[config.mk]
export PLATFORM = ihp-sg13g2
export DESIGN_NAME = rst_sequencer
export DESIGN_NICKNAME = d
export VERILOG_FILES = /design/src/rtl/rst_sequencer.sv
export SDC_FILE = /design/constraint.sdc
export NUM_CORES = 1
export LEC_CHECK = 0
export BUFFER_PORTS_ARGS = -buffer_cell sg13g2_buf_2
export CAP_MARGIN = 20
export CORE_AREA = 18 18 81 84
export DETAILED_ROUTE_END_ITERATION = 16
export DIE_AREA = 0 0 99 102
export PLACE_DENSITY_LB_ADDON = 0.3
export SYNTH_ARGS = -nofsm -noshare
export SYNTH_HDL_FRONTEND = slang
export SYNTH_SLANG_ARGS = --single-unit
export TNS_END_PERCENT = 5
[constraint.sdc]
create_clock -name CLK -period 1.05 [get_ports CLK]
set_clock_uncertainty 0.2 [all_clocks]
set_input_delay 0.0525 -clock CLK [delete_from_list [all_inputs] [get_ports CLK]]
set_output_delay 0.0525 -clock CLK [all_outputs]
set_load 0.005 [all_outputs]
[src/rtl/rst_sequencer.sv]
// Reset release sequencer: holds all block resets for a minimum pulse, then
// releases them one at a time in index order, with optional soft-reset re-run.
module rst_sequencer #(
  parameter int NUM_OUT    = 3,
  parameter int PULSE_MIN  = 8,
  parameter int GAP_CYCLES = 4,
  parameter int CNT_W      = 4
) (
  input  logic               CLK,
  input  logic               RST,
  input  logic               Soft_Rst_Req,
  input  logic               Hold,
  output logic               Soft_Rst_Ack,
  output logic               Clk_En,
  output logic [NUM_OUT-1:0] Rst_Out,
  output logic               Rst_Done
);

  localparam int IDX_W = $clog2(NUM_OUT + 1);

  typedef enum logic [1:0] {
    ST_ASSERT  = 2'd0,
    ST_RELEASE = 2'd1,
    ST_RUN     = 2'd2
  } state_t;

  state_t             r_state;
  logic [CNT_W-1:0]   r_cnt;
  logic [IDX_W-1:0]   r_idx;
  logic [NUM_OUT-1:0] r_rst_out;
  logic               r_clk_en;
  logic               r_done;
  logic               r_ack;

  state_t             w_state_next;
  logic [CNT_W-1:0]   w_cnt_next;
  logic [IDX_W-1:0]   w_idx_next;
  logic [NUM_OUT-1:0] w_rst_out_next;
  logic               w_clk_en_next;
  logic               w_done_next;
  logic               w_ack_next;
  logic [NUM_OUT-1:0] w_released;
  logic               w_soft_take;

  // Bits are released strictly in order, so the next pattern is a shift-in of a 1.
  assign w_released  = (r_rst_out << 1) | NUM_OUT'(1);
  assign w_soft_take = Soft_Rst_Req && ((r_state == ST_RELEASE) || (r_state == ST_RUN));

  always_ff @(posedge CLK) begin
    if (!RST) begin
      r_state   <= ST_ASSERT;
      r_cnt     <= '0;
      r_idx     <= '0;
      r_rst_out <= '0;
      r_clk_en  <= 1'b0;
      r_done    <= 1'b0;
      r_ack     <= 1'b0;
    end else begin
      r_state   <= w_state_next;
      r_cnt     <= w_cnt_next;
      r_idx     <= w_idx_next;
      r_rst_out <= w_rst_out_next;
      r_clk_en  <= w_clk_en_next;
      r_done    <= w_done_next;
      r_ack     <= w_ack_next;
    end
  end

  always_comb begin
    w_state_next   = r_state;
    w_cnt_next     = r_cnt;
    w_idx_next     = r_idx;
    w_rst_out_next = r_rst_out;
    w_clk_en_next  = r_clk_en;
    w_done_next    = r_done;
    w_ack_next     = 1'b0;

    // A soft request preempts both Hold and any release due on this edge.
    if (w_soft_take) begin
      w_state_next   = ST_ASSERT;
      w_cnt_next     = '0;
      w_idx_next     = '0;
      w_rst_out_next = '0;
      w_done_next    = 1'b0;
      w_ack_next     = 1'b1;
    end else begin
      case (r_state)
        ST_ASSERT: begin
          w_clk_en_next = 1'b1;
          if (r_cnt == CNT_W'(PULSE_MIN)) begin
            w_rst_out_next = w_released;
            w_idx_next     = IDX_W'(1);
            w_cnt_next     = '0;
            if (NUM_OUT == 1) begin
              w_state_next = ST_RUN;
              w_done_next  = 1'b1;
            end else begin
              w_state_next = ST_RELEASE;
            end
          end else begin
            w_cnt_next = r_cnt + 1'b1;
          end
        end
        ST_RELEASE: begin
          if (!Hold) begin
            if (r_cnt == CNT_W'(GAP_CYCLES - 1)) begin
              w_rst_out_next = w_released;
              w_cnt_next     = '0;
              w_idx_next     = r_idx + 1'b1;
              if (r_idx == IDX_W'(NUM_OUT - 1)) begin
                w_done_next  = 1'b1;
                w_state_next = ST_RUN;
              end
            end else begin
              w_cnt_next = r_cnt + 1'b1;
            end
          end
        end
        ST_RUN: begin
          w_state_next = ST_RUN;
        end
        default: begin
          w_state_next   = ST_ASSERT;
          w_cnt_next     = '0;
          w_idx_next     = '0;
          w_rst_out_next = '0;
          w_done_next    = 1'b0;
        end
      endcase
    end
  end

  assign Soft_Rst_Ack = r_ack;
  assign Clk_En       = r_clk_en;
  assign Rst_Out      = r_rst_out;
  assign Rst_Done     = r_done;

endmodule
==> results by group, run 1 <==
Place
  • Place WS: -0.118 ns
  • Final HPWL DP: 2050 um
  • Gpl congestion: 0.470
  • IO Port Bufs: 9
  • Placed cell count: 141

Critical path
  • CP required: 0.91 ns
  • CP Capture Type: register
  • Worst Path Max Fanout: 5
  • Reg-to-reg slack, setup: -0.11 ns
  • Kind of critical path: register to register
  • CP Data Arrival Time: 1.02 ns
  • Startpoint Class: register

Drt
  • Vias: 754
  • WL final: 2550 um
  • DR WL/cell: 17.1 um
  • Metal3 wire len: 1050 um
  • Post-route ant nets: 0
  • Routed length on Metal2: 1470 um
  • Metal4 WL: 38 um
  • Drt via density: 5.06
  • DRT iter0 DRCs: 34
  • Initial DRT Pass Iterations: 4
  • DRC viols: 0

Timing
  • Slew @ Worst Pin: 0.143 ns
  • Fmax: 866 MHz
  • Unrepaired setup endpoints after global routing: true
  • Final hold vios: 0
  • Final worst slack: -0.105 ns
  • Min cycle time layout: 1.16 ns
  • Slew Limit Fails: 0
  • Slew HR: 94.3%
  • Fin crit share: 110%
  • Final Setup Violations: 11
  • Max-fanout violation count: 0

Floorplanning
  • Placeable Area: 4010 um2
  • Site Rows: 17
  • Initial core utilization: 37.5%
  • Horiz. Die Dim: 99 um
  • IO Count: 10
  • Die height: 102 um
  • Tap cell count: 0
  • Die ar.: 10100 um2

CTS
  • CTS tree: done
  • Worst skew pair latency: 0.17 ns
  • H-tree depth: 1
  • Number of buffers created by CTS: 3
  • Root Driver: buf_2
  • CTS clk-pin slew, worst paths: 0.08 ns
  • CTS Sinks: 14
  • CTS Buffer Depth: 2

Global route
  • Initial antenna violation count: 0
  • Largest net degree at the start of global routing: 8
  • Vias in the first global route: 826
  • GRT Metal3 Usage: 5.87%
  • Global-route Metal4 utilization: 0%
  • Gr busiest metal: Metal2
  • First-pass GRT wire length: 4440 um
  • Global route total overflow: 0
  • Metal2 Use GR: 10.3%
  • Global-route usage over all layers: 3.94%

Synth
  • Leading area contributor after synthesis: dfrbpq_1
  • Cell count after synthesis: 97
  • Warnings, synthesis: 1
  • Count of state elements after synthesis: 14
  • Mean Syn Cell Area: 15.5 um2
  • Sequential-to-total area share from yosys stat: 45.6%
  • Share of Yosys cell area claimed by the top area cell type: 45.6%
  • Top post-synthesis cells by area: dfrbpq_1, o21ai_1, a21oi_1
  • Most frequent cells after synthesis: dfrbpq_1, o21ai_1, a21oi_1, and2_1, inv_1
  • Main flop type after synthesis: dfrbpq_1
  • Cell variety after synth: 22
  • Synthesized area: 1500 um2
  • Most frequent cell after synthesis: dfrbpq_1

Power and ir drop
  • PD cells: 496 nW/um2
  • Maximum vdd ir drop: 3.58 mV
  • Static Leak: 0.135 uW

Finish
  • Antenna cell count: 0
  • Share of post-route cells with drive strength above 1: 18.1%
  • Fill count: 248
  • P&R area growth vs syn: 29.7%
  • Final non-filler cell total: 149
  • Fin nets: 155

Worst hold path
  • HP Class: input pin to register

Run
  • Max_cap viols: 0

Outcome
  • Status: finished, violations left
  • Failing checks: negative setup slack
## per-layer routing
metal / vias up / part of all wire (%)
Metal1: 428 / -
Metal2: 317 / 57
Metal3: 9 / 41
Metal4: 0 / 1.5
Metal5: - / 0
## cells by family (layout without fill, tap and decap cells)
logic type / Yosys count / after routing / synth area share (%)
and+or+nand+nor: 40 / 40 / 25.0
DFF: 14 / 14 / 45.6
other: 1 / 14 / 0.483
muxes: 4 / 4 / 4.83
xor gates and xnor gates: 2 / 2 / 1.93
buffers and inverters: 12 / 51 / 7.48
AOI/OAI and AO/OA: 24 / 24 / 14.7
## worst max-delay path: stages (launching register included)
cell and delay [ns]:
dfrbpq_2 0.22, nand3b_1 0.13, o21ai_1 0.12, nand3b_1 0.13, buf_8 0.11, mux2_1 0.13
## flip-flops by register name, indices dropped and copies added, names as in the netlist
| name | count |
|---|---|
| r_cnt | 4 |
| Rst_Out | 3 |
| r_idx | 2 |
| r_state | 2 |
| Clk_En | 1 |
| Rst_Done | 1 |
| Soft_Rst_Ack | 1 |
## path summary, 6_finish.rpt
kind | startpoint | end | depth (start not counted)
worst max-delay path | r_cnt[1] | Rst_Out[1] | 5
worst min-delay path | Hold | r_state[1] | 5
worst max register to register | r_cnt[1] | Rst_Out[1] | 5
worst min register to register | Rst_Done | Rst_Done | 2
## per-stage QoR
step | instance area [um2] | hold slack, ns | util [%] | power [uW] | setup TNS [ns]
after floorplan | 1600 | -0.0629 | - | 783 | -0.283
after global routing | 1950 | 0.0320 | 48.6 | 1000 | -1.84
after global placement | 1830 | 0.0393 | 45.5 | 804 | -0.674
after CTS | 1940 | 0.00791 | 48.4 | 971 | -0.806
after detailed placement | 1830 | 0.0447 | 45.5 | 804 | -0.931
final | 1950 | 0.0159 | 48.6 | 967 | -0.752
## cell type report
cell class | count | area, um2 | share of cell area (%)
Multi-Input combinational cell | 70 | 728 | 37.3
Timing Repair Buffer | 40 | 357 | 18.3
Inverter | 8 | 43.5 | 2.23
Clock buffer | 3 | 27.2 | 1.40
Sequential cell | 14 | 693 | 35.5
Tie cell | 14 | 102 | 5.21
## timing repair
item | 4_1_cts | 5_1_grt
hold buffers | 3 | 0
cloned | 0 | 0
resized for setup | 8 | 2
pin swaps | 4 | 0
setup buffers | 2 | 0
endpoints found under the setup margin | 13 | 13
hold endpoints to repair | 10 | 0
## cells in the final DEF, fill, tap and decap left out
cell,netlist,final
buf_1,1,23
buf_2,0,16
tiehi,1,14
o21ai_1,12,12
dfrbpq_1,14,10
a21oi_1,10,8
and2_1,8,8
inv_1,8,8
nand2b_1,5,5
nor2_1,5,5
nand3b_1,4,4
mux2_1,4,4
dfrbpq_2,0,4
nand2_2,0,3
nor2b_1,3,3
and3_1,3,3
dlygate4sd3_1,0,3
xor2_1,2,2
a21oi_2,0,2
nand2_1,5,2
nor3_1,3,2
a22oi_1,2,2
nand3_1,2,2
or3_1,1,1
nor4_1,1,1
nor3_2,0,1
buf_8,2,1
## power breakdown
part           internal (uW)  switching (uW)  total [uW]
Clock                   57.7             105         163
Sequential               725            4.54         729
Combinational           32.9            42.1        75.0
No activity file was read; power rests on OpenSTA's default activity.
==> run 2, diff against run 1 <==
--- a/config.mk
+++ b/config.mk
@@ -7,10 +7,11 @@
 export LEC_CHECK = 0
 export BUFFER_PORTS_ARGS = -buffer_cell sg13g2_buf_2
 export CAP_MARGIN = 20
-export CORE_AREA = 18 18 81 84
+export CORE_AREA = 35 35 98 101
 export DETAILED_ROUTE_END_ITERATION = 16
-export DIE_AREA = 0 0 99 102
+export DIE_AREA = 0 0 133 136
 export PLACE_DENSITY_LB_ADDON = 0.3
+export SETUP_SLACK_MARGIN = 0.2
 export SYNTH_ARGS = -nofsm -noshare
 export SYNTH_HDL_FRONTEND = slang
 export SYNTH_SLANG_ARGS = --single-unit
==> constraint.sdc (replaced) <==
create_clock -name CLK -period 1.3 [get_ports CLK]
set_clock_uncertainty 0.2 [all_clocks]
set_input_delay 0.065 -clock CLK [delete_from_list [all_inputs] [get_ports CLK]]
set_output_delay 0.065 -clock CLK [all_outputs]
set_load 0.005 [all_outputs]
==> run 2 against run 1 <==
Effect of this change: the run now ends clean; via count down 1.2%; sequential share of layout area is 2.2 points higher; setup slack better by 0.26 ns; sequential power fell by 19%; first-iteration DRC count grew 35%; clock-buffer cell count unchanged; global-route usage shrank 1.9 points; highest routed layer unchanged.
==> results by group, run 2 (same netlist as run 1, synthesis figures left out) <==
Critical path
  • Startpoint Class: register
  • R2R Path Start: r_cnt[0]
  • Crit-path most repeated cell: nand3b_1
  • CP bufs+invs: 1
  • CP required: 1.16 ns
  • Crit-path leading delay family: simple AND/OR/NAND/NOR gates
  • CP cell instances: nand3b_1 -> o21ai_1 -> nand3b_1 -> buf_2 -> mux2_1
  • Reg-to-reg slack, setup: 0.15 ns
  • Critical Path Max Stage Delay: 0.21 ns
  • Kind of critical path: register to register
  • R2R depth: 5
  • Worst Path Max Fanout: 5
  • Reg2reg end: Rst_Out[2]
  • CP Data Arrival Time: 1.01 ns
  • Slowest-stage cell, CP: dfrbpq_2
  • CP Capture Type: register

Global route
  • Initial antenna violation count: 0
  • Largest net degree at the start of global routing: 8
  • Global route total overflow: 0
  • Global-route usage over all layers: 2.04%
  • Vias in the first global route: 721
  • First-pass GRT wire length: 4130 um

Power and ir drop
  • Combinational power share: 6.9%
  • Register share of total power: 76.3%
  • Tot Pwr: 774 uW
  • Sw frac: 15.4%
  • Clk network pwr share: 16.8%
  • Psw: 119 uW
  • Internal power: 655 uW
  • Maximum vdd ir drop: 2.19 mV
  • PD cells: 420 nW/um2
  • Static Leak: 0.129 uW

Drt
  • WL final: 2660 um
  • Drt via density: 5.44
  • DR WL/cell: 19.4 um
  • Initial DRT Pass Iterations: 4
  • DRC viols: 0
  • Vias: 745
  • Routed length on Metal2: 1380 um
  • DRT iter0 DRCs: 46
  • Metal4 WL: 123 um
  • Post-route ant nets: 0
  • Metal3 wire len: 1160 um

Floorplanning
  • Placeable Area: 3800 um2
  • Die ar.: 18100 um2
  • Initial core utilization: 39.6%
  • Site Rows: 16
  • Die height: 136 um
  • Tap cell count: 0
  • IO Count: 10
  • Horiz. Die Dim: 133 um

Worst hold path
  • HP Start: Hold
  • HP Class: input pin to register
  • Hold Crit Endpoint: r_state[1]
  • Hold path depth: 5

CTS
  • Worst skew pair latency: 0.18 ns
  • CTS Sinks: 14
  • CTS tree: done
  • CTS clk-pin slew, worst paths: 0.08 ns
  • H-tree depth: 1
  • CTS Buffer Depth: 2
  • Root Driver: buf_2
  • Number of buffers created by CTS: 3

Finish
  • Number of flip-flops in the largest register: 4
  • Finished Core Util: 48.5%
  • Fin nets: 143
  • Area of the multi-input gates: 724 um2
  • FF+latch area: 695 um2
  • Commonest non-fill, non-tap cell in the layout: buf_2
  • Commonest cells after routing, fill and taps aside: buf_2, tiehi, buf_1, o21ai_1, dfrbpq_1
  • Antenna cell count: 0
  • Share of post-route cells with drive strength above 1: 18.2%
  • Final non-filler cell total: 137
  • Biggest register: r_cnt
  • P&R area growth vs syn: 22.6%
  • Fill count: 235

Run
  • Max_cap viols: 0

Timing
  • Unrepaired setup endpoints after global routing: true
  • Final hold vios: 0
  • Max-fanout violation count: 0
  • Slew Limit Fails: 0
  • Fin crit share: 88.3%
  • Final Setup Violations: 0
  • Fin Setup TNS: 0 ns
  • Final worst slack: 0.153 ns
  • Fmax: 871 MHz
  • Slew HR: 94.4%
  • Min cycle time layout: 1.15 ns
  • Slew @ Worst Pin: 0.142 ns

Place
  • Place WS: 0.0379 ns
  • Placed cell count: 126
  • Final HPWL DP: 2010 um
  • IO Port Bufs: 9
  • Gpl congestion: 0.462

Outcome
  • Status: complete, no violations
-- run 2: worst max-delay path by stage --
stage | slack [ns] | end | startpoint | cells past startpoint
CTS | 0.15 | Rst_Out[2] | r_cnt[0] | 5
global route | 0.09 | Rst_Done | r_cnt[0] | 5
floorplan | 0.20 | Rst_Out[1] | r_cnt[0] | 6
detailed placement | 0.04 | Rst_Out[1] | r_state[0] | 6
global placement | 0.05 | Rst_Out[1] | r_state[0] | 6
finish | 0.15 | Rst_Out[2] | r_cnt[0] | 5
-- run 2: per-layer routing --
| layer | track usage (%) | vias to the layer above | share of wire, % |
|---|---|---|---|
| Metal5 | 0 | - | 0 |
| Metal2 | 5.25 | 320 | 52 |
| Metal4 | 0 | 0 | 4.6 |
| Metal1 | - | 404 | - |
| Metal3 | 3.17 | 21 | 44 |
-- run 2: power by group through the flow --
stage / clock network [uW] / logic, uW / registers, uW
after global placement: 0 / 45.1 / 600
after global routing: 152 / 59.3 / 589
final: 130 / 53.5 / 590
after floorplan: 0 / 31.3 / 601
after detailed placement: 0 / 44.8 / 601
after CTS: 140 / 52.0 / 589
-- run 2: what timing repair did --
item,CTS,global route
endpoints found under the hold margin,10,0
pin swaps,3,0
hold buffers,3,0
cloned,0,0
setup buffers,4,1
resized for setup,11,1
endpoints found under the setup margin,11,11
-- run 2: layout make-up --
type / count / area share [%]
inverter: 8 / 2.36
clock buffer: 3 / 1.48
tie: 14 / 5.51
sequential: 14 / 37.7
timing repair buffer: 28 / 13.7
multi-input combinational: 70 / 39.3
-- run 2: stage by stage --
step | cell area [um2] | hold slack, ns
6_report | 1840 | 0.0359
5_1_grt | 1840 | 0.0442
4_1_cts | 1830 | 0.0314
3_5_place_dp | 1690 | 0.0675
3_3_place_gp | 1690 | 0.0545
2_1_floorplan | 1600 | -0.0504
-- run 2: worst register-to-register path: stages (launching register included) --
cell and delay (ns):
dfrbpq_2 0.21, nand3b_1 0.14, o21ai_1 0.13, nand3b_1 0.09, buf_2 0.12, mux2_1 0.14
==> run 3, diff against run 2 <==
==> constraint.sdc (replaced) <==
create_clock -name CLK -period 1 [get_ports CLK]
set_clock_uncertainty 0.2 [all_clocks]
set_input_delay 0.05 -clock CLK [delete_from_list [all_inputs] [get_ports CLK]]
set_output_delay 0.05 -clock CLK [all_outputs]
set_load 0.005 [all_outputs]
==> run 3 against run 2 <==
Effect of this change: sequential share of layout area fell by 3.4 points; cell area rose by 9.7%; global-route usage grew 0.22 points; worst hold slack worse by 0.069 ns; non-clock buffer count rose by 18; sequential power rose by 30%; highest routed layer unchanged; combinational power up 64%; the flow now finishes with violations (negative hold slack, negative setup slack); largest cell class unchanged; die area unchanged; total power up 32%; largest power group unchanged; register-to-register slack worse by 0.30 ns; clock-buffer cell count unchanged.
==> results by group, run 3 (same netlist as run 1, synthesis figures left out) <==
Run
  • Max_cap viols: 0

Critical path
  • Crit-path leading delay family: simple AND/OR/NAND/NOR gates
  • Reg-to-reg slack, setup: -0.14 ns
  • CP required: 0.86 ns
  • CP Capture Type: register
  • Critical Path Max Stage Delay: 0.22 ns
  • CP Data Arrival Time: 1.00 ns
  • Worst Path Max Fanout: 5
  • Slowest-stage cell, CP: dfrbpq_2
  • Startpoint Class: register
  • R2R Path Start: r_cnt[1]
  • Kind of critical path: register to register
  • CP cell instances: nand3b_1 -> o21ai_1 -> nand3b_1 -> buf_4 -> mux2_1
  • Reg2reg end: r_idx[1]
  • R2R depth: 5
  • Worst setup path startpoint: r_cnt[1]
  • CP bufs+invs: 1
  • Crit-path most repeated cell: nand3b_1

Worst hold path
  • Hold Crit Endpoint: Soft_Rst_Ack
  • Hold path depth: 4
  • HP Class: input pin to register
  • HP Start: Soft_Rst_Req

Timing
  • Fin crit share: 114%
  • Slew HR: 94.0%
  • Min cycle time layout: 1.14 ns
  • Final Setup Violations: 13
  • Final Hold Slack: -0.0334 ns
  • Unrepaired setup endpoints after global routing: true
  • Final hold vios: 5
  • Slew @ Worst Pin: 0.150 ns
  • Fmax: 874 MHz
  • Final worst slack: -0.144 ns
  • Max-fanout violation count: 0
  • Slew Limit Fails: 0

CTS
  • Cts hold-fix bufs: 2
  • H-tree depth: 1
  • Root Driver: buf_2
  • CTS Buffer Depth: 2
  • CTS clk-pin slew, worst paths: 0.07 ns
  • Worst skew pair latency: 0.18 ns
  • CTS Sinks: 14
  • Number of buffers created by CTS: 3
  • CTS tree: done

Drt
  • WL final: 3060 um
  • Initial DRT Pass Iterations: 4
  • Vias: 808
  • DR WL/cell: 19.7 um
  • DRT iter0 DRCs: 33
  • Post-route ant nets: 0
  • Metal4 WL: 83 um
  • Metal3 wire len: 1240 um
  • DRC viols: 0
  • Routed length on Metal2: 1740 um
  • Drt via density: 5.21

Global route
  • Initial antenna violation count: 0
  • Largest net degree at the start of global routing: 8
  • Vias in the first global route: 762
  • Global route total overflow: 0
  • Global-route usage over all layers: 2.26%
  • First-pass GRT wire length: 4510 um

Floorplanning
  • IO Count: 10
  • Placeable Area: 3800 um2
  • Die height: 136 um
  • Horiz. Die Dim: 133 um
  • Tap cell count: 0
  • Die ar.: 18100 um2
  • Initial core utilization: 39.6%
  • Site Rows: 16

Power and ir drop
  • PD cells: 505 nW/um2
  • Maximum vdd ir drop: 3.76 mV
  • Static Leak: 0.122 uW
  • Tot Pwr: 1020 uW

Finish
  • Antenna cell count: 0
  • Fill count: 221
  • Number of flip-flops in the largest register: 4
  • Commonest cells after routing, fill and taps aside: buf_1, buf_2, tiehi, o21ai_1, dfrbpq_1
  • P&R area growth vs syn: 34.5%
  • Share of post-route cells with drive strength above 1: 21.3%
  • Biggest register: r_cnt
  • Fin nets: 161
  • Finished Core Util: 53.2%
  • Cell area after layout: 2020 um2
  • Commonest non-fill, non-tap cell in the layout: buf_1

Outcome
  • Status: finished, violations left
  • Failing checks: negative hold slack, negative setup slack

Place
  • IO Port Bufs: 9
  • Gpl congestion: 0.461
  • Final HPWL DP: 2330 um
  • Placed cell area: 1860 um2
-- run 3: cell count changes in the layout (fill, tap and decap cells not counted), sizes merged --
| cell | before | now |
|---|---|---|
| buf | 28 | 47 |
| dlygate4sd3 | 3 | 2 |
-- run 3: metrics by stage --
stage	setup TNS [ns]	setup slack, ns	std cells	hold WS [ns]
floorplan	-0.676	-0.0973	110	-0.0654
global placement	-1.03	-0.144	147	0.0395
detailed placement	-1.22	-0.138	147	0.0453
CTS	-0.956	-0.124	153	-0.0598
global route	-1.94	-0.215	155	-0.0383
finish	-1.22	-0.144	155	-0.0334
-- run 3: metal layers --
layer	global-route usage [%]	part of all wire [%]	vias up
Metal3	3.54	40	18
Metal1	-	-	444
Metal2	5.76	57	346
Metal4	0	2.7	0
Metal5	0	0	-
-- run 3: worst max path at each step --
stage	endpoint	depth (start not counted)
2_1_floorplan	Rst_Out[1]	6
3_3_place_gp	r_cnt[3]	5
3_5_place_dp	r_idx[1]	4
4_1_cts	r_idx[1]	5
5_1_grt	r_idx[1]	5
6_report	r_idx[1]	5
-- run 3: worst reg2reg max path, stage by stage, from the launching register on --
cell and delay (ns):
dfrbpq_2 0.22, nand3b_1 0.14, o21ai_1 0.13, nand3b_1 0.10
buf_4 0.11, mux2_1 0.14
-- run 3: layout make-up --
class                           instances  area, um2  share of cell area, %
Inverter                                8       43.5                   2.15
Tie cell                               14        102                   5.02
Clock buffer                            3       27.2                   1.35
Multi-Input combinational cell         70        758                   37.5
Sequential cell                        14        693                   34.3
Timing Repair Buffer                   46        399                   19.7
-- run 3: what timing repair did --
| action | 4_1_cts | 5_1_grt |
|---|---|---|
| endpoints found under the hold margin | 9 | 3 |
| resized for setup | 12 | 5 |
| pin swaps | 2 | 10 |
| setup buffers | 1 | 2 |
| endpoints found under the setup margin | 14 | 14 |
-- run 3: power breakdown --
group | switching, uW | internal, uW | total [uW]
sequential | 5.04 | 762 | 767
combinational | 49.5 | 38.2 | 87.7
clock | 107 | 60.5 | 167
